File: config.mk
export PLATFORM = ihp-sg13g2
export DESIGN_NAME = paraseri
export DESIGN_NICKNAME = d
export VERILOG_FILES = /design/src/rtl/paraseri.sv
export SDC_FILE = /design/constraint.sdc
export NUM_CORES = 1
export LEC_CHECK = 0
export BUFFER_PORTS_ARGS = -buffer_cell sg13g2_buf_2
export CORE_AREA = 20 20 83 86
export CTS_CLUSTER_DIAMETER = 60
export DETAILED_ROUTE_END_ITERATION = 12
export DIE_AREA = 0 0 103 106
export PLACE_DENSITY_LB_ADDON = 0.05
export SETUP_SLACK_MARGIN = 0.02
export SLEW_MARGIN = 20
export SYNTH_ARGS = -nofsm -noshare
export SYNTH_HDL_FRONTEND = slang
export SYNTH_SLANG_ARGS = --single-unit
File: constraint.sdc
create_clock -name clk -period 1.55 [get_ports clk]
set_input_delay 0.0775 -clock clk [delete_from_list [all_inputs] [get_ports clk]]
set_output_delay 0.0775 -clock clk [all_outputs]
set_load 0.05 [all_outputs]
File: src/rtl/paraseri.sv
// -----------------------------------------------------------------------------
// paraseri -- parallel-to-serial transmitter, MSB first.
//
// A WIDTH-bit word on pd is accepted on a rising edge where ld=1 and rdy=1.
// Its bits then appear on so, one per cycle, starting in the cycle after the
// accepting edge. ena is high for exactly those WIDTH cycles. done pulses for
// one cycle after the last bit of each word.
//
// Ports:
//   clk  in   1      clock; all state changes on the rising edge
//   res  in   1      reset, synchronous, active-low
//   ld   in   1      load request
//   pd   in   WIDTH  parallel data, sampled only on an accepting edge
//   so   out  1      serial data (0 while idle)
//   ena  out  1      bit-valid, high exactly while so carries a data bit
//   rdy  out  1      a word can be accepted on the coming edge
//   done out  1      one-cycle pulse after the last bit of a word
//
// Optional feature: define PARASERI_DBUF_EN to add a one-word holding register
// (hold/pend). Words then follow each other with no idle gap. rdy becomes
// ~pend in every state. Without the macro there is no hold/pend logic, and
// rdy is high only in IDLE. That leaves at least one idle cycle between words.
//
// All outputs come straight from flops. Each flop is loaded with the value
// its output must show in the next cycle.
// -----------------------------------------------------------------------------
module paraseri #(
    parameter int WIDTH = 4
) (
    input  logic             clk,
    input  logic             res,
    input  logic             ld,
    input  logic [WIDTH-1:0] pd,
    output logic             so,
    output logic             ena,
    output logic             rdy,
    output logic             done
);

    localparam int CW = (WIDTH > 1) ? $clog2(WIDTH) : 1;
    localparam logic [CW-1:0] CNT_LAST = CW'(WIDTH - 1);

    typedef enum logic [0:0] {
        IDLE  = 1'b0,
        SHIFT = 1'b1
    } state_t;

    state_t           state_q, state_d;
    logic [WIDTH-1:0] sreg_q, sreg_d;
    logic [CW-1:0]    cnt_q, cnt_d;
    logic             so_q, so_d;
    logic             ena_q, ena_d;
    logic             rdy_q, rdy_d;
    logic             done_q, done_d;
    logic             accept_s;
`ifdef PARASERI_DBUF_EN
    logic [WIDTH-1:0] hold_q, hold_d;
    logic             pend_q, pend_d;
`endif

    assign accept_s = ld & rdy_q;

    // Next-state logic for the sequencer, including the registered output values.
    always_comb begin
        state_d = state_q;
        sreg_d  = sreg_q;
        cnt_d   = cnt_q;
        done_d  = 1'b0;
`ifdef PARASERI_DBUF_EN
        hold_d  = hold_q;
        pend_d  = pend_q;
`endif
        case (state_q)
            IDLE: begin
                if (accept_s) begin
                    sreg_d  = pd;
                    cnt_d   = CNT_LAST;
                    state_d = SHIFT;
                end else begin
                    sreg_d  = sreg_q;
                end
            end
            SHIFT: begin
                if (cnt_q != {CW{1'b0}}) begin
                    sreg_d = {sreg_q[WIDTH-2:0], 1'b0};
                    cnt_d  = cnt_q - CW'(1);
`ifdef PARASERI_DBUF_EN
                    // Park the next word until the current one finishes.
                    if (accept_s) begin
                        hold_d = pd;
                        pend_d = 1'b1;
                    end else begin
                        hold_d = hold_q;
                    end
`endif
                end else begin
                    done_d = 1'b1;
`ifdef PARASERI_DBUF_EN
                    // Chain the parked word, or a fresh one, with no gap.
                    if (pend_q) begin
                        sreg_d = hold_q;
                        pend_d = 1'b0;
                        cnt_d  = CNT_LAST;
                    end else if (accept_s) begin
                        sreg_d = pd;
                        cnt_d  = CNT_LAST;
                    end else begin
                        state_d = IDLE;
                    end
`else
                    state_d = IDLE;
`endif
                end
            end
            default: begin
                state_d = IDLE;
            end
        endcase

        ena_d = (state_d == SHIFT);
        so_d  = ena_d ? sreg_d[WIDTH-1] : 1'b0;
`ifdef PARASERI_DBUF_EN
        rdy_d = ~pend_d;
`else
        rdy_d = (state_d == IDLE);
`endif
    end

    // State and output registers, with synchronous active-low reset.
    always_ff @(posedge clk) begin
        if (!res) begin
            state_q <= IDLE;
            sreg_q  <= {WIDTH{1'b0}};
            cnt_q   <= {CW{1'b0}};
            so_q    <= 1'b0;
            ena_q   <= 1'b0;
            rdy_q   <= 1'b1;
            done_q  <= 1'b0;
`ifdef PARASERI_DBUF_EN
            hold_q  <= {WIDTH{1'b0}};
            pend_q  <= 1'b0;
`endif
        end else begin
            state_q <= state_d;
            sreg_q  <= sreg_d;
            cnt_q   <= cnt_d;
            so_q    <= so_d;
            ena_q   <= ena_d;
            rdy_q   <= rdy_d;
            done_q  <= done_d;
`ifdef PARASERI_DBUF_EN
            hold_q  <= hold_d;
            pend_q  <= pend_d;
`endif
        end
    end

    assign so   = so_q;
    assign ena  = ena_q;
    assign rdy  = rdy_q;
    assign done = done_q;

endmodule

# Word level (Yosys, flattened, before mapping)
# Cells that the tools add are included.
# totals
regBits,10
latch_bits,0
ram_bits,0
mem_bits_ro,0
input_bits,7
out_inout_bits,4
word_cells,27
n_memories,0
# classes
n_addsub,1
mul,0
n_div,0
magnitude_cmp,0
n_eq_ne,2
shifts,0
mux,10
bitwise,3
reduce_logical,4
# ops
operator,count
4-bit 2-to-1 mux,2
4-bit one-hot mux with 2 select lines,1
2-bit AND reduction,3
2-bit 2-to-1 mux,2
2-bit one-hot mux with 2 select lines,1
1-bit 2-to-1 mux,3
2-bit by 1-bit != test with 1-bit output (second input constant),1
2-bit != test (second input constant),1
1-bit NOT,2
1-bit one-hot mux with 2 select lines,1
2-bit nonzero test,1
2-bit by 1-bit subtractor with 2-bit output (second input constant),1
1-bit bitwise AND,1

# Logic depth before layout (Yosys ltp)
# Gate-level depths: netlist of the first run.
# depth
word_depth,4
ltp_mapped,4
mapped_depth_nobuf,4

# Least setup slack after synthesis of the first run
# Ideal clock, no wire load.
# synth_path
path_type,register to register
startpoint,"reg, netlist name ena"
endpoint,reg sreg_q[1]
setup_time_ns,0.121
arrival_time_ns,0.739
setup_slack_ns,0.690
path_stages_with_launch,5
n_path_buf,0
period_less_slack_ns,0.860
cell_sequence,dfrbpq_1 > nand3b_1 > o21ai_1 > a21oi_1 > nor2_1
# synth_rtl
item,line,source
end signal: assignment,133,sreg_q <= {WIDTH{1'b0}};
end signal: assignment,145,sreg_q <= sreg_d;
end: declaration,49,"logic [WIDTH-1:0] sreg_q, sreg_d;"

==> results of run 1 <==
-- registers in the layout (all words and copies together) (netlist names) --
register and count:
cnt_q 2, done 1, ena 1, rdy 1
so 1, sreg_q 3
-- power by group --
group | total (W) | switching, W | internal [W]
Combinational | 0.0000605 | 0.0000365 | 0.0000240
Clock | 0.0000916 | 0.0000510 | 0.0000404
Sequential | 0.000348 | 0.0000115 | 0.000336
-- how the worst max path moves through the flow --
stage,to,depth (start not counted)
final,sreg_q[1],4
after detailed placement,sreg_q[1],4
after global routing,sreg_q[1],4
after CTS,sreg_q[1],4
after floorplan,sreg_q[1],4
after global placement,sreg_q[1],4
-- metal layers --
metal / part of all wire / global-route usage / vias up
Metal1: - / - / 183
Metal2: 0.49 / 0.0474 / 124
Metal3: 0.48 / 0.0326 / 6
Metal4: 0.024 / 0 / 0
Metal5: 0 / 0 / -
-- cell families after synthesis --
logic type	count (synthesis)	synth area share
other cells	1	0.0100
flops	9	0.609
mux	2	0.0501
simple gates	16	0.178
compound gates	9	0.115
buf+inv	5	0.0376
-- layout make-up --
| type | count | share of cell area |
|---|---|---|
| clock inverters | 1 | 0.00601 |
| multi-input cells | 27 | 0.275 |
| repair buffers | 10 | 0.100 |
| tie cells | 9 | 0.0721 |
| flip-flops and latches | 9 | 0.487 |
| clock buffers | 3 | 0.0301 |
| inverters | 5 | 0.0301 |
-- cell usage after synthesis --
library cell / count / share of area
sg13g2_inv_1: 5 / 0.038
sg13g2_nor2_1: 7 / 0.070
sg13g2_nand3_1: 1 / 0.013
sg13g2_nor3_1: 1 / 0.013
sg13g2_nand2_1: 5 / 0.050
sg13g2_o21ai_1: 5 / 0.063
sg13g2_mux2_1: 2 / 0.050
sg13g2_tiehi: 1 / 0.010
sg13g2_a22oi_1: 1 / 0.015
sg13g2_dfrbpq_1: 9 / 0.61
sg13g2_nand3b_1: 1 / 0.018
sg13g2_a21oi_1: 3 / 0.038
sg13g2_nor4_1: 1 / 0.015
-- per-stage QoR --
stage               worst slack, ps  utilization
finish                          680        0.240
CTS                             678        0.240
global placement                673        0.231
global route                    595        0.240
detailed placement              704        0.231
floorplan                       690            -
-- worst register-to-register path: stages (launching register included) --
cell and delay, ps:
sg13g2_dfrbpq_1 240, sg13g2_nand3b_1 250, sg13g2_o21ai_1 130, sg13g2_a21oi_1 50, sg13g2_nor2_1 70
==> summary by stage, run 1 <==
Status
The run finished with clean final reports.

Placement
The cell total after placement is 60. After legalization and detailed placement, the total HPWL measured 1060 µm. The count of buffers inserted at the top-level ports is 10. The last weighted congestion value of the routability-driven placer is 0.488.

The post-detailed-placement cell area is 873 µm².

STA
The total negative setup slack is 0 ps. The max-fanout violation count is 0. The final hold slack is 85.8 ps. The achievable frequency is 1150 MHz. Dividing the final minimum period by the clock period gives 0.561.

The clock period minus final worst setup slack is 870 ps. The total count of hold-check failures in the final report came to 0. The worst clock skew is 5.03 ps. Setup repair after global routing left no endpoint under its margin. The actual transition at the worst max-transition pin is 254 ps. The worst slew margin relative to its limit is 0.899.

Setup violations remaining at the end of the flow were counted as 0. The final-report max-slew violation count is 0.

Critical path
The worst path required time is 1590 ps. The worst register-to-register path has a setup slack of 680 ps. In this run the critical register-to-register path is captured at sreg_q[1]. The buffers plus inverters on the worst setup path is 0. Traced cell by cell, the critical path runs through nand3b_1 > o21ai_1 > a21oi_1 > nor2_1.

The source of the worst register-to-register timing path is ena. The category of the worst setup path capture point is a flop. Among all stages on the critical path, the largest delay is contributed by sg13g2_nand3b_1. The biggest fanout along the worst timing path is 7. The critical path starts at ena. The arrival time of the worst setup path is 910 ps. The startpoint-to-endpoint class of the critical path is reg2reg. For the worst flop-to-flop path, the logic depth is 4.

On the worst path, the slowest cell contributes a delay of 250 ps. The family with the most delay on the worst path is simple AND/OR/NAND/NOR gates. STA classifies the critical path startpoint as a flop.

Clocking
The clock-pin slew reported for the worst setup and hold paths after clock tree synthesis is 60 ps. The master cell of the clock root buffer is sg13g2_buf_2. The TritonCTS sink count is 9.

Counting along the longest clock path gives a buffer depth of 2. In this run the number of H-tree levels came out at 1. The total of cells resized after clock tree synthesis is 0. TritonCTS built the clock tree. The number of post-CTS setup repair buffers is 0. The clock latency reported for the late side of the worst-skew pair is 160 ps. Buffers inserted during clock tree synthesis total 3. After clock tree synthesis, the flow added hold-fix buffers numbering 0.

GRT
The first-pass GRT wire length is 2100 µm. The total routing usage reported by global routing is 0.0195. The number of antenna violations at the first check in global routing is 0. The total congestion overflow is 0. The via count of the first global-routing pass is 339. Entering global routing, the biggest net connects 8 pins.

Floorplan
The floorplan step set the die height to 106 µm. The initial utilization of the core area, before any placement, comes to 0.192. The horizontal die dimension is 103 µm. The area of the placeable core is 3770 µm². During tapcell insertion the tool placed 0 well taps. The die covers 10900 µm². The floorplan row count is 16.

During I/O placement, the number of pins put on the boundary was 11.

Final layout
The post-route standard cell area excluding fillers is 905 µm². The sequential cells in the finished layout cover a total of 441 µm². The number of nets at the end of the flow is 72.

In the final layout, the share of cells above drive strength 1 is 0.203. The area added between synthesis and finish is 25.1%. The number of antenna cells inserted is 0. Counting the fill cells in the layout gives 280. The non-filler instance count after layout is 64. The most common library cell in the layout ignoring fill and taps is sg13g2_buf_2. The area taken by multi-input logic gates is 249 µm². The top cell types in the final layout, fill and taps aside, are sg13g2_buf_2 (13), sg13g2_dfrbpq_1 (9), sg13g2_tiehi (9).

Power and ir drop
The total power per unit cell area is 552 nW/µm². In this run the static leakage power is 178 nW. The worst IR drop on VDD is 0.00155 V. The completed layout was analyzed and its total power is 0.000500 W.

Detailed routing
Before antenna repair, the detailed router went through 4 iterations. The DRC marker count from the first detailed-route iteration is 10. The total Metal3 wirelength after detailed routing is 633 µm. The count of vias placed by the detailed router is 313. Detailed routing placed a total of 32 µm of wire on Metal4. In the routed layout, each cell is associated on average with a via count of 4.89. The number of antenna-violating nets in the routed design is 0. The sum of routed wire segments on Metal2 is 650 µm.

The wire length after detailed routing is 1320 µm. Dividing the detail-routed wire length by the instance count gives 20.6 µm. The final routed DRC violation total is 0.

Worst hold path
The start point of the worst hold path is res. The endpoint of the worst hold path is rdy. The path type of the worst min-delay path is in2reg. The depth of the worst hold-timing path is 2.

Logic synthesis
The synthesized design contains 9 register bits. For this run, the number of Yosys warnings is 1. The mean instance size in the synthesized netlist is 17.2 µm².

The number of different library cells used by synthesis comes to 13. For this run, the register share of the synthesized area comes to 0.609. After technology mapping, the gate count stands at 42. The post-synthesis instance area is 724 µm².

Run
The number of max-cap violations is 0.
No activity file was read; power rests on OpenSTA's default activity.
==> run 2: changes to the inputs <==
- clock period: 1.55 -> 0.9 ns (I/O delays scaled with it)
==> run 2 against run 1 <==
Net effect:
- hold slack got worse by 35 ps
- die area unchanged
- sequential power is 70% higher
- global-route usage up 0.067 points
- combinational power grew 100%
- cell count grew 7.8%
==> summary by stage, run 2 (same netlist as run 1, synthesis figures left out) <==
STA
The total negative setup slack is 0 ps. The achievable frequency is 1300 MHz. The post-layout worst setup margin is 131 ps. The worst clock skew is 1.90 ps. The final hold slack is 51.2 ps. The final-report max-slew violation count was 0. Setup repair after global routing left no endpoint under its margin. The clock period minus final worst setup slack is 769 ps. In the finished design, the share of the clock period the worst path needs comes to 0.854. At the pin with the least slew margin, the transition time is 192 ps. The final-report setup violation count is 0. The worst pin sits at a relative slew slack of 0.923. The max-fanout violation count is 0. The total count of hold-check failures in the final report is 0.

GRT
The first-pass GRT wire length is 2100 µm. Entering global routing, the biggest net connects 7 pins. The number of antenna violations at the first check in global routing is 0.

The via count of the first global-routing pass is 355. The total congestion overflow is 0. The total routing usage reported by global routing is 0.0201.

Clocking
In this run the clock root is driven by a sg13g2_buf_2. In this run the deepest clock path goes through 2 buffers. The total of cells resized after clock tree synthesis is 0. The count of hold-fix buffers inserted at cts is 0. The TritonCTS sink count is 9.

The CTS tree is done. Counting the buffers created by CTS gives 3. Clock-pin slew was measured on the worst setup and hold paths at 60 ps.

The number of setup buffers added after CTS is 0. Clock latency on the worst-skew pair, taken at its later pin, is 160 ps. CTS built an H-tree with a depth of 1.

Placement
Once detailed placement completed, the half-perimeter wirelength came to 1170 µm. The last weighted congestion value of the routability-driven placer is 0.473. In this run the cell area measured after placement is 909 µm². Before CTS, the worst setup slack after placement is 125 ps. The count of buffers inserted at the top-level ports is 10.

Power and ir drop
Summed over all nets, the switching power comes to 0.000175 W. The clock power share is 0.182. The sequential group share of total power is 0.679.

The reported leakage power is 175 nW. Of the total power, the share spent switching nets is 0.200. For this design the ratio of total power to cell area is 925 nW/µm².

The worst-case IR drop observed on VDD is 0.00695 V. The internal power of the cells totals 0.000696 W. Of the total power, combinational logic draws 0.139.

Detailed routing
The number of iterations in the first detailed-routing pass is 3. The average wire per standard cell is 20.2 µm. The count of vias placed by the detailed router is 320. The average vias per placed instance is 4.64.

Wires add up to 1390 µm. The number of antenna-violating nets in the routed design is 0. The first routing iteration left 9 violations. The final routed DRC violation total is 0.

Worst hold path
For hold timing, the worst endpoint is sreg_q[1]. The start point of the worst hold path is res. The path type of the worst min-delay path is in2reg. The worst hold path passes through 3 cells.

Final layout
For this run, the post-layout net count is 77. In the final layout, the multi-input gates occupy 249 µm². Leaving out fill and tap cells, the most frequent cells in the layout are sg13g2_buf_2 (13), sg13g2_dfrbpq_1 (9), sg13g2_tiehi (9).

The post-route standard cell area excluding fillers is 942 µm². The area added between synthesis and finish is 30.1%. The register with the most flip-flops in the layout has 3 of them.

The proportion of layout cells with a drive suffix above 1 is 0.188. The number of filler cells placed in the layout is 285. The area of all sequential standard cells is 441 µm². The library cell used most frequently in the layout, excluding fill and tap cells, is sg13g2_buf_2. The largest registers in the layout are sreg_q: 3 flops, cnt_q: 2 flops.

The number of antenna diodes in the final layout is 0. The register with the most flip-flops is sreg_q.

Critical path
Counting cells, the worst reg-to-reg path comes to 4. Across all register-to-register paths, the minimum setup slack is 130 ps. STA classifies the critical path startpoint as a flop. The worst setup path is captured at a flop.

Along the worst path, the maximum fanout reaches 5. The startpoint identified for the worst register-to-register timing path is ena. The destination of the worst register-to-register timing path is sreg_q[1].

The critical path is of the reg2reg type. The worst path required time is 940 ps. Data arrives at the worst endpoint at 810 ps.

Floorplan
The horizontal die dimension is 103 µm. For this configuration, the core starts out at a cell density of 0.192. Tap insertion was completed with 0 tapcells. The die covers 10900 µm². In this run the count of I/O pins placed on the die edge is 11. The die span in y is 106 µm. The total area inside the core boundary comes to 3770 µm². The initialized floorplan defines 16 standard-cell rows.

Run
The tool flagged a number of max-cap violations equal to 0.

Status
The flow ran to the end, and the final reports show no timing, DRC or antenna violations.
-- run 2: changes by cell type in the layout (fill, tap and decap cells not counted), sizes merged --
cell,previous run,this run
buf,13,18
-- run 2: worst max-delay path by stage --
stage,to,startpoint,depth (start not counted)
6_report,sreg_q[1],ena,4
5_1_grt,cnt_q[0],ena,4
4_1_cts,cnt_q[0],ena,4
3_5_place_dp,cnt_q[0],ena,4
3_3_place_gp,cnt_q[0],ena,4
2_1_floorplan,sreg_q[1],ena,4
-- run 2: cell type report --
type	instances	share of cell area
tie cells	9	0.0694
multi-input cells	27	0.264
flip-flops and latches	9	0.468
inverters	5	0.0289
clock buffers	3	0.0289
clock inverters	1	0.00578
repair buffers	15	0.135
-- run 2: through the flow --
step,instances,utilization,power (W)
after global routing,69,0.250,0.000913
after global placement,65,0.241,0.000728
after CTS,69,0.250,0.000884
after floorplan,50,-,0.000678
final,69,0.250,0.000871
after detailed placement,65,0.241,0.000725
-- run 2: worst max-delay path, stage by stage (launching register included) --
cell and delay [ps]:
sg13g2_dfrbpq_1 200, sg13g2_nand3b_1 210, sg13g2_o21ai_1 130, sg13g2_a21oi_1 50
sg13g2_nor2_1 60
-- run 2: layer usage --
metal   vias up  GRT usage  wire length, µm
Metal1      194          -                -
Metal2      124     0.0492              758
Metal4        0          0               12
Metal3        2     0.0336              620
Metal5        -          0                0
-- run 2: power by group through the flow --
stage / Clock, W / Combinational (W) / Sequential [W]
floorplan: 0 / 0.0000548 / 0.000623
global placement: 0 / 0.000126 / 0.000602
detailed placement: 0 / 0.000124 / 0.000601
CTS: 0.000168 / 0.000124 / 0.000592
global route: 0.000184 / 0.000136 / 0.000593
finish: 0.000158 / 0.000121 / 0.000592
==> run 3: changes to the inputs <==
- CELL_PAD_IN_SITES_DETAIL_PLACEMENT: unset -> 1
- CELL_PAD_IN_SITES_GLOBAL_PLACEMENT: unset -> 1
==> run 3 against run 2 <==
Net effect:
- non-clock buffer count up 3
- first-iteration DRC count unchanged
- combinational power is 7% higher
- fmax down 1.1%
- routed wire length up 4.7%
- flip-flop and latch count unchanged
- die area unchanged
- power grew 1.7%
- register-to-register slack barely moved
==> summary by stage, run 3 (same netlist as run 1, synthesis figures left out) <==
STA
Measured against its own limit, the worst slew margin works out to 0.924. Setup repair after global routing left no endpoint under its margin. The clock period minus final worst setup slack is 778 ps. At the pin with the least slew margin, the transition time is 191 ps.

The total count of hold-check failures in the final report came to 0. For the final database, setup skew stands at 12.4 ps. The final-report max-slew violation count is 0. The total negative setup slack is 0 ps. The final-report setup violation count is 0. The max-fanout violation count was 0. Dividing the final minimum period by the clock period gives 0.864. Based on the critical path, the design can be clocked at up to 1290 MHz.

Setup slack closes at 122 ps.

Power and ir drop
The internal power of the cells totals 0.000700 W. The reported leakage power is 169 nW. The sequential group share of total power is 0.666. The total net switching power is 0.000186 W. The total chip power is 0.000886 W. The share of total power dissipated in the clock network is 0.187. The switching part of the total is 0.209.

The total power per unit cell area is 916 nW/µm². The worst IR drop on VDD is 0.00325 V. The portion of total power attributed to combinational logic is 0.146.

Floorplan
The floorplan row count is 16. The flow inserted 0 tap cells. The area of the placeable core is 3770 µm².

The die outline area is 10900 µm². The top-level port count is 11. The initial core utilization is 0.192.

The horizontal die dimension is 103 µm. The die is 106 µm tall.

Critical path
The startpoint-to-endpoint class of the critical path is reg2reg. The critical path capture point is sreg_q[0]. The arrival time of the worst setup path is 830 ps.

The category of the worst setup path capture point is a flop. Together, buffers and inverters on the worst path number 1. Traced cell by cell, the critical path runs through o21ai_1 > buf_1 > nand3_1 > a21oi_1. STA classifies the critical path startpoint as a flop.

Data on the critical path is required at its endpoint by 950 ps. In this run the worst path has a maximum fanout of 4. The source of the worst register-to-register timing path is cnt_q[1]. Counting buffers and inverters, the worst setup path is 4 cells deep. In this run the worst setup path begins at cnt_q[1]. On the worst path, the slowest cell contributes a delay of 190 ps. The destination of the worst register-to-register timing path is sreg_q[0]. Measured in cells, the most critical reg-to-reg path has a length of 4.

The critical-path cell with the highest stage delay is sg13g2_dfrbpq_1. The reg-to-reg setup timing slack is 120 ps. On the critical path the largest part of the delay comes from compound AO/OA/AOI/OAI gates.

GRT
The via count of the first global-routing pass is 384. The number of antenna violations at the first check in global routing is 0. The first-pass GRT wire length is 2270 µm. The maximum number of pins on one net before global-route repair is 7. Summed over all layers, the global routing overflow is 0. The total routing usage reported by global routing is 0.0204.

Detailed routing
Detailed routing inserted a total of 335 vias. The DRC marker count from the first detailed-route iteration is 9. The average vias per placed instance is 4.65. The number of iterations in the first detailed-routing pass is 2. The number of antenna-violating nets in the routed design is 0. The Metal4 layer wire length in the routed design is 0 µm.

In the final routing, the length of wire on Metal2 measures 817 µm. For this run, design rule violations remaining after detail routing come to 0. Wire segments on Metal3 add up to 639 µm in the final route.

After detailed routing, the average wire length per cell comes to 20.2 µm. Summed over all layers, the routed wires come to 1460 µm.

Clocking
The clock latency reported for the late side of the worst-skew pair is 170 ps. Clock-pin slew was measured on the worst setup and hold paths at 70 ps. In this run the deepest clock path goes through 2 buffers. The number of H-tree levels is 1. TritonCTS built the clock tree.

The master cell of the clock root buffer is sg13g2_buf_2. The count of hold-fix buffers inserted at cts is 0. CTS saw 9 sinks. The number of buffers inserted during clock tree synthesis is 3.

Final layout
The number of antenna cells inserted is 0. In the layout the commonest cells are sg13g2_buf_2 (13), sg13g2_dfrbpq_1 (9), sg13g2_tiehi (9). The largest registers in the layout are sreg_q: 3 flops, cnt_q: 2 flops.

The number of filler cells placed in the layout is 304. The area added between synthesis and finish is 33.6%. The post-route standard cell area excluding fillers is 967 µm². The most common library cell in the layout ignoring fill and taps is sg13g2_buf_2. The register with the most flip-flops is sreg_q. The number of flip-flops in the largest register is 3. The number of nets at the end of the flow is 80.

The proportion of layout cells with a drive suffix above 1 is 0.194.

Run
The tool flagged a number of max-cap violations equal to 0.

Placement
The worst slack after detailed placement is 81.8 ps. The congestion estimate from routability-driven global placement came to 0.474. Summed over all nets, the half-perimeter wirelength after detailed placement is 1190 µm.

In this run the cell area measured after placement is 909 µm². During placement, the flow inserted port buffers numbering 10.

Worst hold path
The path type of the worst min-delay path is in2reg.

Status
The run finished with clean final reports.
==> run 3: worst min path at each step <==
stage,startpoint,end,slack [ps],cells after the start
after CTS,pd[0],sreg_q[0],40,3
after global routing,pd[0],sreg_q[0],50,3
after detailed placement,pd[0],sreg_q[0],230,3
after floorplan,res,rdy,130,1
after global placement,res,rdy,220,2
final,pd[0],sreg_q[0],40,3
==> run 3: worst min-delay path, stage by stage <==
cell	delay, ps
sg13g2_buf_2	60
sg13g2_nand2_1	30
sg13g2_a21oi_1	50
==> run 3: stage by stage <==
step | hold WS, ps | utilization | instances
finish | 43.9 | 0.256 | 72
CTS | 41.6 | 0.250 | 69
detailed placement | 226 | 0.241 | 65
floorplan | 125 | - | 50
global placement | 223 | 0.241 | 65
global route | 48.6 | 0.256 | 72
==> run 3: repair_timing <==
action	in CTS	in global routing
resized for setup	0	1
endpoints found under the hold margin	0	0
setup buffers	0	3
endpoints found under the setup margin	0	2
==> run 3: layout make-up <==
cell class	count	area, µm²	share of cell area
inverters	5	27.2	0.0281
flip-flops and latches	9	441	0.456
multi-input cells	27	252	0.261
tie cells	9	65.3	0.0675
repair buffers	18	149	0.154
clock inverters	1	5.44	0.00563
clock buffers	3	27.2	0.0281
==> run 3: power groups by stage <==
| stage | clock, W | sequential, W | combinational, W |
|---|---|---|---|
| 4_1_cts | 0.000175 | 0.000591 | 0.000124 |
| 5_1_grt | 0.000192 | 0.000592 | 0.000145 |
| 3_3_place_gp | 0 | 0.000601 | 0.000127 |
| 3_5_place_dp | 0 | 0.000601 | 0.000124 |
| 2_1_floorplan | 0 | 0.000623 | 0.0000548 |
| 6_report | 0.000166 | 0.000590 | 0.000130 |
==> run 3: layer usage <==
layer | up-vias | GRT usage | share of wire
Metal5 | - | 0 | 0
Metal4 | 0 | 0 | 0
Metal3 | 0 | 0.0309 | 0.44
Metal2 | 139 | 0.0543 | 0.56
Metal1 | 196 | - | -
